==> src/rtl/sdp_ram_stream_writer.sv <==
// sdp_ram_stream_writer: fills an sdp_ram write port from a valid/ready stream, starting at a base address and wrapping.
// Optional SDP_WR_BYTE_MASK_EN: forward each beat's s_keep as the write byte mask (otherwise mask is all ones).
`default_nettype none

module sdp_ram_stream_writer #(
   parameter int MEM_ADDR_WIDTH    = 9,
   parameter int MEM_WORD_WIDTH    = 64,
   parameter int MEM_WR_MASK_WIDTH = MEM_WORD_WIDTH / 8
) (
   input  logic                         clk,
   input  logic                         rst_n,
   input  logic                         start,
   input  logic [MEM_ADDR_WIDTH-1:0]    base_addr,
   input  logic [MEM_ADDR_WIDTH:0]      length,
   input  logic [MEM_WORD_WIDTH-1:0]    s_data,
   input  logic [MEM_WR_MASK_WIDTH-1:0] s_keep,
   input  logic                         s_last,
   input  logic                         s_valid,
   output logic                         s_ready,
   output logic [MEM_ADDR_WIDTH-1:0]    wr_addr,
   output logic [MEM_WORD_WIDTH-1:0]    wr_data_in,
   output logic [MEM_WR_MASK_WIDTH-1:0] wr_data_mask,
   output logic                         wr_data_en,
   output logic                         busy,
   output logic                         done,
   output logic [MEM_ADDR_WIDTH:0]      wr_count
);

   typedef enum logic [1:0] {
      ST_IDLE  = 2'd0,
      ST_WRITE = 2'd1,
      ST_DONE  = 2'd2
   } state_t;

   state_t                      state_q, state_d;
   logic [MEM_ADDR_WIDTH-1:0]   addr_q, addr_d;
   logic [MEM_ADDR_WIDTH:0]     len_q, len_d;
   logic [MEM_ADDR_WIDTH:0]     count_q, count_d;
   logic [MEM_ADDR_WIDTH:0]     count_inc;
   logic [MEM_ADDR_WIDTH-1:0]   wr_addr_q, wr_addr_d;
   logic [MEM_WORD_WIDTH-1:0]   wr_data_q, wr_data_d;
   logic                        wr_en_q, wr_en_d;
   logic                        handshake;

   // Ready comes purely from state, so s_valid never reaches s_ready combinationally.
   assign handshake = (state_q == ST_WRITE) && s_valid;
   assign count_inc = count_q + 1'b1;

   always_comb begin
      state_d   = state_q;
      addr_d    = addr_q;
      len_d     = len_q;
      count_d   = count_q;
      wr_addr_d = wr_addr_q;
      wr_data_d = wr_data_q;
      wr_en_d   = 1'b0;
      case (state_q)
         ST_IDLE: begin
            if (start) begin
               count_d = '0;
               if (length != '0) begin
                  addr_d  = base_addr;
                  len_d   = length;
                  state_d = ST_WRITE;
               end else begin
                  state_d = ST_DONE;
               end
            end
         end
         ST_WRITE: begin
            if (handshake) begin
               wr_en_d   = 1'b1;
               wr_addr_d = addr_q;
               wr_data_d = s_data;
               addr_d    = addr_q + 1'b1;
               count_d   = count_inc;
               if ((count_inc == len_q) || s_last) begin
                  state_d = ST_DONE;
               end
            end
         end
         ST_DONE: begin
            state_d = ST_IDLE;
         end
         default: begin
            state_d = ST_IDLE;
         end
      endcase
   end

   always_ff @(posedge clk or negedge rst_n) begin
      if (!rst_n) begin
         state_q   <= ST_IDLE;
         addr_q    <= '0;
         len_q     <= '0;
         count_q   <= '0;
         wr_addr_q <= '0;
         wr_data_q <= '0;
         wr_en_q   <= 1'b0;
      end else begin
         state_q   <= state_d;
         addr_q    <= addr_d;
         len_q     <= len_d;
         count_q   <= count_d;
         wr_addr_q <= wr_addr_d;
         wr_data_q <= wr_data_d;
         wr_en_q   <= wr_en_d;
      end
   end

`ifdef SDP_WR_BYTE_MASK_EN
   logic [MEM_WR_MASK_WIDTH-1:0] wr_mask_q, wr_mask_d;

   always_comb begin
      wr_mask_d = wr_mask_q;
      if (handshake) begin
         wr_mask_d = s_keep;
      end
   end

   always_ff @(posedge clk or negedge rst_n) begin
      if (!rst_n) begin
         wr_mask_q <= '1;
      end else begin
         wr_mask_q <= wr_mask_d;
      end
   end

   assign wr_data_mask = wr_mask_q;
`else
   logic unused_keep;

   assign unused_keep  = ^s_keep;
   assign wr_data_mask = '1;
`endif

   assign s_ready    = (state_q == ST_WRITE);
   assign busy       = (state_q != ST_IDLE);
   assign done       = (state_q == ST_DONE);
   assign wr_addr    = wr_addr_q;
   assign wr_data_in = wr_data_q;
   assign wr_data_en = wr_en_q;
   assign wr_count   = count_q;

endmodule

`default_nettype wire

==> config.mk <==
export PLATFORM = asap7
export DESIGN_NAME = sdp_ram_stream_writer
export DESIGN_NICKNAME = d
export VERILOG_FILES = /design/src/rtl/sdp_ram_stream_writer.sv
export SDC_FILE = /design/constraint.sdc
export NUM_CORES = 1
export LEC_CHECK = 0
export BUFFER_PORTS_ARGS = -buffer_cell BUFx4_ASAP7_75t_R
export CORE_ASPECT_RATIO = 0.5
export CORE_MARGIN = 1.5
export CORE_UTILIZATION = 35
export CORNER = TC
export DETAILED_ROUTE_END_ITERATION = 8
export GPL_ROUTABILITY_DRIVEN = 0
export GPL_TIMING_DRIVEN = 0
export HOLD_SLACK_MARGIN = 10.0
export SLEW_MARGIN = 20
export SYNTH_ARGS = -nofsm -noshare
export SYNTH_HDL_FRONTEND = slang
export SYNTH_SLANG_ARGS = --single-unit
==> constraint.sdc <==
# times in ps, capacitances in fF
create_clock -name clk -period 300 [get_ports clk]
set_input_delay 30 -clock clk [delete_from_list [all_inputs] [get_ports clk]]
set_output_delay 30 -clock clk [all_outputs]
set_load 0.5 [all_outputs]
* Yosys cells after proc, flatten, opt, wreduce, memory -nomap -nowiden
Cells that the tools add are included.
Widths: inputs -> output; s select.
** Cells by class
- Add/subtract/negate cells :: 2
- Equal/unequal tests :: 7
- Mux-type cells :: 14
- Reductions and logical operators :: 11
** Operators with widths (number)
- $mux 9 :: 3
- $mux 10 :: 2
- $pmux 10 s2 :: 1
- $pmux 9 s2 :: 1
- $add 10x1->10 const B :: 1
- $eq 10x10->1 :: 1
- $reduce_bool 10->1 :: 1
- $add 9x1->9 const B :: 1
- $reduce_and 3->1 :: 3
- $mux 2 :: 4
- $ne 2x1->1 const B :: 2
- $ne 2x2->1 const B :: 2
- $pmux 2 s2 :: 1
- $reduce_and 4->1 :: 1
- $reduce_bool 2->1 :: 2
- $eq 2x1->1 const B :: 1
- $eq 2x2->1 const B :: 1
- $logic_not 2->1 :: 1
- $mux 1 :: 2
- $reduce_and 2->1 :: 1
- $logic_and 1x1->1 :: 1
- $logic_or 1x1->1 :: 1
** Storage, ports and cells
- Register bits after elaboration :: 105
- Input port bits :: 96
- Output and inout port bits :: 95

* Logic depth before layout (Yosys ltp)
Gate-level depths: netlist (run 1).
- Word-level depth :: 6
- Gate-level depth with buffers :: 8
- Mapped depth without buffers :: 6

* Worst setup path before layout (run 1)
No wires, ideal clock.
- Path type :: reg2reg
- Start :: register count_q[3] (netlist: wr_count[3])
- End :: register state_q[1]
- Library setup time :: 23.4 ps
- Arrival :: 260.6 ps
- Required time :: 276.6 ps
- Path slack :: 16.0 ps
- Stages on the path, launching flop included :: 7
- Clock period less this slack :: 284.0 ps
- Path through :: DFFASRHQNx1 > OR4x1 > BUFx6f > OR3x1 > AO22x1 > OR5x1 > AOI21x1
** Between the ends
- Longest elaborated chain between the ends :: 5
** RTL lines
- from (decl) :: line 38 : logic [MEM_ADDR_WIDTH:0] count_q, count_d;
- from (signal assigned) :: line 104 : count_q <= count_d;
- $add 10x1->10 :: line 47 : assign count_inc = count_q + 1'b1;
- $eq 10x10->1 :: line 77 : if ((count_inc == len_q) || s_last) begin
- $logic_or 1x1->1 :: line 77
- $ne 2x1->1 (no source line)
- $reduce_and 3->1 (no source line)
- to (signal assigned) :: line 101 : state_q <= state_d;
- to (decl) :: line 35 : state_t state_q, state_d;
Every way passes these cells.
A chain may end at the register's enable or synchronous reset.

* Worst setup path in the final report (run 1)
- Start :: register count_q[2] (netlist: wr_count[2])
- End :: register state_q[0]
The elaborated chain is that of the path after synthesis.

==> impl_summary.md, run 1 <==
Status
The run finished with clean final reports.

CTS
The root buffer cell is BUFx4_ASAP7_75t_R. The maximum buffer depth of the clock tree is 2. The number of sinks handled by clock tree synthesis is 105. The TritonCTS clock tree is done. The insertion delay of the later-clocked pin in the worst-skew pair is 67 ps. The number of clock buffers inserted by TritonCTS is 9.

The post-CTS clock slew at the launch and capture registers of the worst setup and hold paths is 30 ps. In this run the number of H-tree levels came out at 3.

Timing
Setup violations remaining at the end of the flow were counted as 0. The final hold violation count came to 0. The post-route minimum period is around 300 ps. The worst clock skew is about 4.7 ps. Headroom to the max-slew limit came out at 67.71%.

At the pin with the least slew margin, the transition time is ~100 ps. The number of max-slew violations in the final report came to 0. Setup repair after global routing could not meet its margin everywhere. The tightest hold path in the finished design has a slack of 18.06 ps. The share of the clock period used by the worst path is 99.19%. Static timing analysis puts the maximum clock frequency at 3360 MHz.

Synthesis
In the post-synthesis netlist, the cell with the most instances is DFFASRHQNx1_ASAP7_75t_R. Ranked by instance count, the synthesized netlist is headed by DFFASRHQNx1_ASAP7_75t_R, INVx1_ASAP7_75t_R, AO21x1_ASAP7_75t_R, AND2x2_ASAP7_75t_R, BUFx2_ASAP7_75t_R. Sorting the synthesized cells by area gives the leading types as DFFASRHQNx1_ASAP7_75t_R, AO21x1_ASAP7_75t_R, AND2x2_ASAP7_75t_R. After synthesis, flip-flops and latches occupy between 50% and 60% of the total area. The flop and latch count out of synthesis is roughly 110. The combined area of all synthesized cells is 75.99 sq um. The async set-or-reset flop fraction in the synthesized netlist is 100.0%. Synthesis produced a netlist whose cell count is 538. The mean instance size in the synthesized netlist is 0.1412 sq um.

The dominant synthesized flop cell is DFFASRHQNx1_ASAP7_75t_R. The number of warning messages in the yosys log is 1. Of the post-synthesis cell area, the dominant cell type holds a little over half. DFFASRHQNx1_ASAP7_75t_R takes more of the synthesized area than any other cell. After synthesis, the netlist uses 33 different library cells.

Worst setup path
The cell family contributing the most delay on the critical path is simple AND/OR/NAND/NOR gates. The worst setup path is captured at a flop. The critical path goes through BUFx6f -> OR4x1 -> BUFx6f -> OR3x1 -> AO22x2 -> OR5x1 -> AO21x2.

The data arrival at the endpoint of the critical path is 365 ps. The longest individual stage delay on the worst path is 64 ps. The start-to-end type of the worst setup path is flop to flop. The number of buffers and inverters on the critical path is 2.

On the critical path, the stage with the largest delay is an instance of DFFASRHQNx1_ASAP7_75t_R. The data required time of the worst path is 367 ps. The category of the worst setup path launch point is a flop. In this run the worst path has a maximum fanout of 7. The most prevalent standard cell on the critical path is BUFx6f_ASAP7_75t_R.

Global route
The total overflow left after global routing is 0. The first global-routing pass estimated 2945 um of wire. The number of global-route vias before repair is around 6000. The maximum number of pins on one net before global-route repair is 106. The global router's overall resource usage is between 7 and 8%.

Detailed routing
The first TritonRoute pass finished after 4 iterations. The average vias per placed instance is 5.971. The M3 wire length is 954 um. The total wirelength of the detailed-routed design is 1938 um. The wire length per cell is 1.876 um. Summed over all nets, wire length on M4 after detailed routing comes to 141 um. The total via count in the routed design is between 6000 and 7000. The number of nets with antenna violations after routing is 0. After detailed routing, the wire length on M2 is 701 um.

The detailed router finished its first iteration with 90 violations. After detailed routing, the number of remaining DRC violations is 0.

Floorplan
The boundary pin count is approximately 190. The width of the die is 23.84 um. The area enclosed by the die boundary is 319.9 sq um. For this configuration, the core starts out at a cell density of 35.63%. The core footprint is 213.3 sq um. The number of core rows is 38. The height of the chip is 13.42 um.

Cells and area
The number of diodes is 0. The layout-stage area growth over the synthesis result is 48.02%. The finished layout holds between 1000 and 1500 standard cells, fillers aside. After filler insertion, the fill cell instance count of the layout stands at 1156.

Of the cells placed in the final design, the portion with a size suffix greater than 1 is 47.96%. The number of nets in the final layout is about 1000.

Worst hold path
The min-delay analysis places its worst path in the category input pin to flop.

Job
The tool flagged a number of max-cap violations equal to 0.

Place
The estimated wirelength of the detail-placed design is 1417 um. The count of buffers from port buffering is 174. The number of placed instances, taps included, is 900.

Power and ir drop
IR analysis of the VDD net gives a maximum drop of between 5000 and 6000 uV. The power density relative to cell area is 19290 nW/um^2. The leakage power figure is 87.78 nW.
## worst paths after layout
check	startpoint	to	slack, ps	cells after the start
min in group asynchronous	rst_n	wr_data_in[13]	26	5
hold reg to reg	addr_q[3]	addr_q[3]	62	1
hold / removal	s_data[54]	wr_data_in[54]	18	4
max in group asynchronous	rst_n	wr_data_in[29]	218	5
setup / recovery	wr_count[2]	state_q[0]	2	7
setup reg to reg	wr_count[2]	state_q[0]	2	7
## placed cells by master (no fill, tap or decap), types with 2 or more instances in the layout
cell type / n
BUFx3_ASAP7_75t_R: 25
AO21x1_ASAP7_75t_R: 88
INVx2_ASAP7_75t_R: 2
OR5x1_ASAP7_75t_R: 3
AND3x1_ASAP7_75t_R: 6
OR4x1_ASAP7_75t_R: 12
BUFx2_ASAP7_75t_R: 124
BUFx6f_ASAP7_75t_R: 6
XOR2x2_ASAP7_75t_R: 4
DFFASRHQNx1_ASAP7_75t_R: 105
OA21x2_ASAP7_75t_R: 22
AOI21x1_ASAP7_75t_R: 6
AO22x1_ASAP7_75t_R: 5
TIEHIx1_ASAP7_75t_R: 113
NAND2x1_ASAP7_75t_R: 17
OR3x1_ASAP7_75t_R: 13
INVx1_ASAP7_75t_R: 94
OAI21x1_ASAP7_75t_R: 8
OA211x2_ASAP7_75t_R: 3
OR2x2_ASAP7_75t_R: 5
BUFx10_ASAP7_75t_R: 2
BUFx8_ASAP7_75t_R: 2
NOR2x1_ASAP7_75t_R: 18
AND2x2_ASAP7_75t_R: 66
AO32x1_ASAP7_75t_R: 4
BUFx4_ASAP7_75t_R: 183
XNOR2x2_ASAP7_75t_R: 7
## power by group
part	total, mW	internal (mW)	switching (mW)
Clock	0.241	0.109	0.132
Combinational	1.16	0.677	0.487
Sequential	0.765	0.673	0.0920
## metrics by stage
stage                     power [mW]  TNS [ps]  util [%]  cell area [sq um]  worst slack (ps)
final                          2.170         0     52.73              112.5             2.422
after global routing           2.263    -11.05     52.73              112.5            -5.992
after CTS                      2.162         0     51.71              110.3            0.3657
after detailed placement       1.892    -5.989     47.29              100.9            -4.806
after global placement         1.883    -2.365     47.29              100.9            -2.365
after floorplan                1.477         0         -              80.89             15.95
## state kept, by name, summed over array words and instances, names as in the netlist
signal	flops
len_q	10
addr_q	9
wr_count	10
wr_addr	9
wr_data_en	1
wr_data_in	64
state_q	2
## worst min-delay path: stages
cell and delay [ps]:
BUFx2_ASAP7_75t_R 15, BUFx4_ASAP7_75t_R 24, AND2x2_ASAP7_75t_R 19, AO21x1_ASAP7_75t_R 17
## layer usage
layer,vias to the layer above,track usage (%),share of wire [%]
M5,2,2.913,7.2
M1,2411,-,-
M4,151,2.225,7.3
M2,3276,14.98,36
M7,-,0,0
M6,0,0,0
M3,328,15.18,49
## layout make-up
type                       instances  area (sq um)  area share, %
clock buffer                      14         1.750          1.555
multi-input combinational        296         28.72          25.53
clock inverter                     1       0.07290        0.06481
tie                              113         4.943          4.394
buffer                            39         3.485          3.098
inverter                          97         4.316          3.837
tap                               76         2.216          1.970
sequential                       105         39.80          35.39
timing repair buffer             292         27.18          24.16
## logic make-up after synthesis
family	share of synthesized area, %
other cells	0.05756
xor+xnor	2.552
simple gates	17.02
buf+inv	9.785
compound gates	18.21
flops	52.38
## timing repair
item / CTS / global route
gates cloned: 0 / 1
gates resized for setup: 4 / 13
setup buffers: 5 / 9
hold endpoints to repair: 84 / 31
setup endpoints to repair: 3 / 48
pin swaps: 1 / 4
hold buffers: 97 / 4
Note: power is estimated with default switching activity, not from simulation.
==> inputs of run 2 (changes only) <==
Settings changed: ABC_AREA set to 1.
==> impl_summary.md, run 2 <==
Floorplan
The initial core utilization is 36.36%. The core footprint is 206.6 sq um. The area enclosed by the die boundary is 316.8 sq um. The height of the chip is 13.36 um. The floorplan step set the die width to 23.72 um. In this run the core area contains 37 standard-cell rows. In this run the count of I/O pins placed on the die edge is 191.

Place
The estimated wirelength of the detail-placed design is 1414 um. The count of buffers from port buffering is 174.

Worst setup path
The slowest cell on the critical path is DFFASRHQNx1_ASAP7_75t_R. The worst setup path startpoint is state_q[0]. The startpoint identified for the worst register-to-register timing path is state_q[0]. Data arrives at the worst endpoint at between 300 and 400 ps. Of all nets on the critical path, the largest fanout is 5. The most prevalent standard cell on the critical path is AO21x1_ASAP7_75t_R. The setup path with the least slack is of type flop to flop. The depth of the worst register-to-register path is 9.

The longest individual stage delay on the worst path is 76 ps. The endpoint of the lowest-slack register-to-register path is addr_q[6]. STA classifies the critical path endpoint as a flop. In this run the register-to-register setup slack is 2 ps. Following the worst setup path forward leads to its endpoint at addr_q[6]. For the worst setup path, the data required time is 351 ps. STA classifies the critical path startpoint as a flop. The signal on the critical path passes through AND2x4 -> INVx5 -> NOR2x2 -> AO21x1 -> OR2x2 -> AOI21x1 -> BUFx6f -> AO21x1 -> OA21x2.

Global route
The first global-routing pass estimated a little over 3000 um of wire. Entering global routing, the biggest net connects 106 pins. The number of global-route vias before repair is 6108. The total global routing overflow is 0.

The global router's overall resource usage is 7.405%.

Power and ir drop
The leakage power figure is 88.46 nW. The maximum vdd drop is a little over 6000 uV. The power density relative to cell area is about 19000 nW/um^2.

Timing
Of the available clock period, the critical path in the final layout requires between 90 and 100%. The relative max-transition margin is 76.92%. Setup violations remaining at the end of the flow were counted as 0. The achievable frequency is around 3400 MHz. The final hold violation count was 0. The worst clock skew is 4.528 ps. Summed over all failing endpoints, the final setup total negative slack is 0 ps. For the pin with the worst max-slew slack, the measured transition is 73.87 ps. The number of max-slew violations in the final report is 0. Setup repair after global routing could not meet its margin everywhere. The clock period could shrink to approximately 300 ps.

Synthesis
The combined area of all synthesized cells is 75.12 sq um. The synthesized design contains about 110 register bits. For this run, the register share of the synthesized area comes to 52.99%. After synthesis, the largest area contributor takes up 52.99% of total cell area.

The async set-or-reset flop fraction in the synthesized netlist is 100.0%. The dominant synthesized flop cell is DFFASRHQNx1_ASAP7_75t_R. The commonest cells after synthesis are INVx1_ASAP7_75t_R, DFFASRHQNx1_ASAP7_75t_R, AO21x1_ASAP7_75t_R, NOR2x1_ASAP7_75t_R, BUFx2_ASAP7_75t_R.

The library cell with the highest instance count after synthesis is INVx1_ASAP7_75t_R. Each instance of the synthesized netlist takes up on average between 0.1 and 0.15 sq um. The synthesized design spends more area on one cell type than any other, namely DFFASRHQNx1_ASAP7_75t_R. The number of library cell types mapped by synthesis is 31. Ranked by total cell area, the synthesized netlist is headed by DFFASRHQNx1_ASAP7_75t_R, AO21x1_ASAP7_75t_R, NOR2x1_ASAP7_75t_R. The number of warning messages in the yosys log is 1. Counting every instance in the synthesized netlist gives around 540.

Cells and area
The number of flip-flops in the largest register is 64. The repair_antennas step left the layout with diodes totalling 0. Leaving out fill and tap cells, the most frequent cell in the layout is BUFx2_ASAP7_75t_R. Once layout is complete, the utilization of the core stands at 56.85%.

The share of post-route cells with drive strength above 1 is 44.33%. The layout-stage area growth over the synthesis result is 56.37%. The number of nets in the final layout is around 1100. In the layout the commonest cells are BUFx2_ASAP7_75t_R, BUFx4_ASAP7_75t_R, TIEHIx1_ASAP7_75t_R.

Status
The flow ran to the end, and the final reports show no timing, DRC or antenna violations.

CTS
The root buffer cell is BUFx4_ASAP7_75t_R. The number of sinks handled by clock tree synthesis is 105. No sink is reached through more buffers than the 2 on the longest clock path. For the worst-skew pair, the clock arrives at the later sink with an insertion delay of 67 ps. The H-tree was split into 3 levels. TritonCTS built the clock tree.

Clock-pin slew was measured on the worst setup and hold paths at 29 ps. The number of clock buffers inserted by TritonCTS is 9.

Detailed routing
The total wirelength of the detailed-routed design is 1939 um. The total routed wire length on the M2 layer is 691 um. In this run, the number of DRC markers left after iteration 0 of detailed routing was 132.

The number of nets with antenna violations after routing is 0. The wire length per cell is 1.755 um. The average vias per placed instance is 5.771. Detailed routing inserted a total of between 6000 and 7000 vias. The residual DRC count is 0.

The length of the first detailed-routing pass in iterations is 3. Wire segments on M4 add up to 126 um in the final route. Wire segments on M3 add up to between 900 and 1000 um in the final route.

Job
Across the run, the number of max-cap violations was 0.

Worst hold path
The class of the worst hold path is input pin to flop.
## run 2: critical path, delay by kind of cell, from the launching register on
kind / cells / cell delay (ps)
DFF: 1 / 76
AOI/OAI and AO/OA: 4 / 97
and+or+nand+nor: 3 / 69
buffers and inverters: 2 / 37
## run 2: repair_timing
item,in CTS,in global routing
setup endpoints to repair,70,66
setup buffers,11,16
gates resized for setup,1,6
hold endpoints to repair,85,25
pin swaps,2,5
hold buffers,158,5
gates cloned,0,0
## run 2: per-stage QoR
step | worst slack, ps | instance area (sq um) | hold WS, ps | total power [mW] | std cells
after floorplan | 0.06398 | 80.02 | 8.837 | 1.486 | 649
after global placement | -26.37 | 99.93 | 56.07 | 1.885 | 897
after detailed placement | -27.81 | 99.93 | 56.33 | 1.893 | 897
after CTS | -1.818 | 114.5 | 10.76 | 2.195 | 1082
after global routing | -8.508 | 117.5 | 11.04 | 2.300 | 1105
final | 1.793 | 117.5 | 14.72 | 2.205 | 1105
## run 2: kinds of logic (layout without fill, tap and decap cells)
group	after synthesis	in the layout	synth area share (%)
other cells	1	113	0.05823
simple gates	145	145	17.97
buf+inv	141	523	9.472
compound gates	136	136	17.53
flops	105	105	52.99
xor+xnor	9	9	1.980
## run 2: per-layer routing
layer  part of all wire (%)  up-vias  track usage, %
M4                      6.5      154           2.394
M2                       36     3366           14.94
M6                        0        0               0
M3                       51      350           15.90
M7                        0        -               0
M5                      6.7        0           2.851
M1                        -     2507               -
## run 2: how the worst min path moves through the flow
| stage | start | endpoint | slack [ps] | depth (start not counted) |
|---|---|---|---|---|
| floorplan | rst_n | addr_q[0] | 9 | 0 |
| global placement | addr_q[3] | addr_q[3] | 56 | 1 |
| detailed placement | addr_q[3] | addr_q[3] | 56 | 1 |
| CTS | s_last | state_q[0] | 11 | 5 |
| global route | length[9] | len_q[9] | 11 | 4 |
| finish | s_last | state_q[0] | 15 | 5 |
## run 2: cell type report
| class | count | area, sq um |
|---|---|---|
| inverters | 112 | 5.016 |
| flip-flops and latches | 105 | 39.80 |
| clock buffers | 13 | 1.677 |
| tie cells | 113 | 4.943 |
| repair buffers | 366 | 33.05 |
| well taps | 74 | 2.158 |
| multi-input cells | 290 | 28.40 |
| clock inverters | 3 | 0.2333 |
| plain buffers | 29 | 2.172 |
| fillers | 1133 | 89.16 |
## run 2: where the power goes
part	internal, mW	total (mW)	switching (mW)
Sequential	0.667	0.804	0.138
Clock	0.109	0.244	0.135
Combinational	0.665	1.16	0.491
==> inputs of run 3 (changes only) <==
--- a/constraint.sdc
+++ b/constraint.sdc
@@ -4,2 +4,2 @@
 set_output_delay 30 -clock clk [all_outputs]
-set_load 0.5 [all_outputs]
+set_load 2 [all_outputs]
==> impl_summary.md, run 3 (synthesized netlist as in run 2, its figures left out) <==
Status
The run finished, with violations left. The checks that failed: setup timing.

Power and ir drop
For this design the ratio of total power to cell area is 19800 nW/um^2. The switching share of power is 37.40%. The power consumption is 2.313 mW.

Per report_power, the sequential group accounts for 34.7% of the total. The net switching component of the power is 0.8652 mW. Across the VDD grid, the largest voltage drop is 6970 uV. The clock network power share is a little over a tenth. The logic gate share of total power is roughly 55%. The internal power of the cells totals 1.448 mW.

The leakage power figure is 86.89 nW.

Cells and area
The number of diodes is 0. After filler insertion, the fill cell instance count of the layout stands at 1142. The most common cell after layout, fill and taps aside is BUFx2_ASAP7_75t_R. The register with the most flip-flops in the layout has 64 of them. Cells fill 56.55% of the core in the end. Registers take approximately 40 sq um. The layout-stage area growth over the synthesis result is 55.53%. The number of cells in the finished layout apart from fillers is ~1100. The area occupied by multi-input gates is 28.15 sq um. The post-route netlist has 44.09% of its cells at a drive strength greater than 1. The library cells used most frequently in the layout, excluding fill and tap cells, are BUFx2_ASAP7_75t_R, BUFx4_ASAP7_75t_R, TIEHIx1_ASAP7_75t_R. The net count of the finished layout is 1123. The summed area of non-filler cells in the final layout is 116.8 sq um.

Worst setup path
For the worst setup path, the data required time is 353 ps. The critical path ends at state_q[1]. In this run the critical register-to-register path is captured at state_q[1]. The endpoint kind of the worst setup timing path is a flop. At the worst endpoint, the arrival time is 356 ps. Of all nets on the critical path, the largest fanout is 4. The category of the worst setup path launch point is a flop. The worst setup path startpoint is wr_count[2].

The setup slack of the worst register-to-register path is -3 ps. Measured in cells, the most critical reg-to-reg path has a length of 12. The critical path is of the flop to flop type.

In this run the critical register-to-register path is launched from wr_count[2].

CTS
In this run the number of H-tree levels came out at 3. In this run the deepest clock path goes through 2 buffers. TritonCTS built the clock tree. After clock tree synthesis, the clock-pin slew on the worst setup and hold paths is 30 ps. The root buffer cell is BUFx4_ASAP7_75t_R. The number of clock buffers inserted by TritonCTS is 9. The tree built by TritonCTS fans out to 105 sinks.

The clock reaches the later pin of the worst-skew pair after around 69 ps.

Detailed routing
Detailed routing placed a total of approximately 140 um of wire on M4. The residual DRC count is 0. Dividing the detail-routed wire length by the instance count gives 1.787 um. The final layout contains routed wiring with a total length of 1976 um.

The number of nets with antenna violations after routing is 0. The first routing iteration left 74 violations. Summed over all nets, wire length on M3 after detailed routing comes to 996 um. The average vias per placed instance is about 5.8. The total via count in the routed design is around 6400. The length of the first detailed-routing pass in iterations is 3. After detailed routing, the wire length on M2 is 704 um.

Floorplan
The floorplan has 37 rows. The floorplan step set the die width to 23.72 um. The die covers 316.8 sq um. The boundary pin count is between 150 and 200.

The height of the chip is 13.36 um. The initial core utilization is between 30% and 40%. The region available for standard cell placement spans 206.6 sq um.

Place
Once detailed placement completed, the half-perimeter wirelength came to 1450 um. After detailed placement, the total cell area comes to 100.6 sq um. The setup slack after placement is -29.37 ps. The number of placed instances, taps included is approximately 900.

The count of buffers from port buffering is about 170.

Timing
The share of the clock period used by the worst path is 100.9%. The number of max-slew violations in the final report came to 0. Static timing analysis puts the maximum clock frequency at 3303 MHz. The final hold violation count is 0. The worst hold slack is 15.89 ps. The final worst-path setup slack is -2.776 ps.

The pin slew with the least headroom to its limit is 191.0 ps. Measured against its own limit, the worst slew margin works out to 40.32%. The final setup violation count is 2. The post-route minimum period is between 300 and 400 ps.

The accumulated negative setup slack is -3.093 ps. Clock skew on the completed layout was measured at roughly 5.2 ps. Setup repair after global routing could not meet its margin everywhere.

Job
Across the run, the number of max-cap violations was 0.

Global route
The first global-routing pass estimated 3066 um of wire. The number of global-route vias before repair was roughly 6300. Entering global routing, the biggest net connects 43 pins.

The total global routing overflow is 0. Global routing used 7.557% of the available tracks across all layers.

Worst hold path
The startpoint of the worst hold path is length[5]. The class of the worst hold path is input pin to flop.
[run 3: cell count changes in the layout (fill, tap and decap cells not counted), moves of 2 or more]
cell                 delta
BUFx16f_ASAP7_75t_R     +2
BUFx6f_ASAP7_75t_R      -2
BUFx8_ASAP7_75t_R       -2
BUFx2_ASAP7_75t_R       +4
BUFx24_ASAP7_75t_R      -2
[run 3: per-layer routing]
metal | part of all wire, % | global-route usage, % | vias up
M7 | 0 | 0 | -
M6 | 0 | 0 | 0
M5 | 6.9 | 3.095 | 0
M4 | 7.0 | 2.626 | 155
M3 | 50 | 15.99 | 337
M2 | 36 | 15.18 | 3402
M1 | - | - | 2511
[run 3: repair_timing]
action	CTS	global route
hold buffers	161	5
pin swaps	6	4
setup buffers	12	13
endpoints found under the hold margin	126	5
setup endpoints to repair	70	63
resized for setup	2	2
[run 3: cell type report]
class,instances,share of cell area [%]
multi-input cells,290,24.10
tie cells,113,4.231
well taps,74,1.847
flip-flops and latches,105,34.07
clock buffers,13,1.373
inverters,112,4.293
clock inverters,3,0.1997
plain buffers,29,1.859
repair buffers,367,28.03
[run 3: power groups by stage]
| stage | Combinational [mW] | Clock (mW) | Sequential [mW] |
|---|---|---|---|
| floorplan | 0.773 | 0 | 0.807 |
| global placement | 1.16 | 0 | 0.820 |
| detailed placement | 1.17 | 0 | 0.822 |
| finish | 1.27 | 0.244 | 0.804 |
| global route | 1.33 | 0.261 | 0.817 |
| CTS | 1.23 | 0.249 | 0.805 |
[run 3: how the worst min path moves through the flow]
stage,to,depth (start not counted)
after floorplan,addr_q[0],0
after global placement,addr_q[3],1
after detailed placement,wr_count[3],1
after CTS,len_q[1],4
after global routing,len_q[5],4
final,len_q[5],4
[run 3: critical path, cell delays in order, from the launching register on]
cell and delay (ps):
DFFASRHQNx1_ASAP7_75t_R 68, BUFx3_ASAP7_75t_R 24, BUFx3_ASAP7_75t_R 17, INVx2_ASAP7_75t_R 13, XOR2x2_ASAP7_75t_R 31, XOR2x2_ASAP7_75t_R 34, NAND2x1_ASAP7_75t_R 10, NOR2x1_ASAP7_75t_R 11
NAND2x1_ASAP7_75t_R 11, NOR2x1_ASAP7_75t_R 13, NAND2x1_ASAP7_75t_R 12, AOI21x1_ASAP7_75t_R 18, AND2x2_ASAP7_75t_R 24
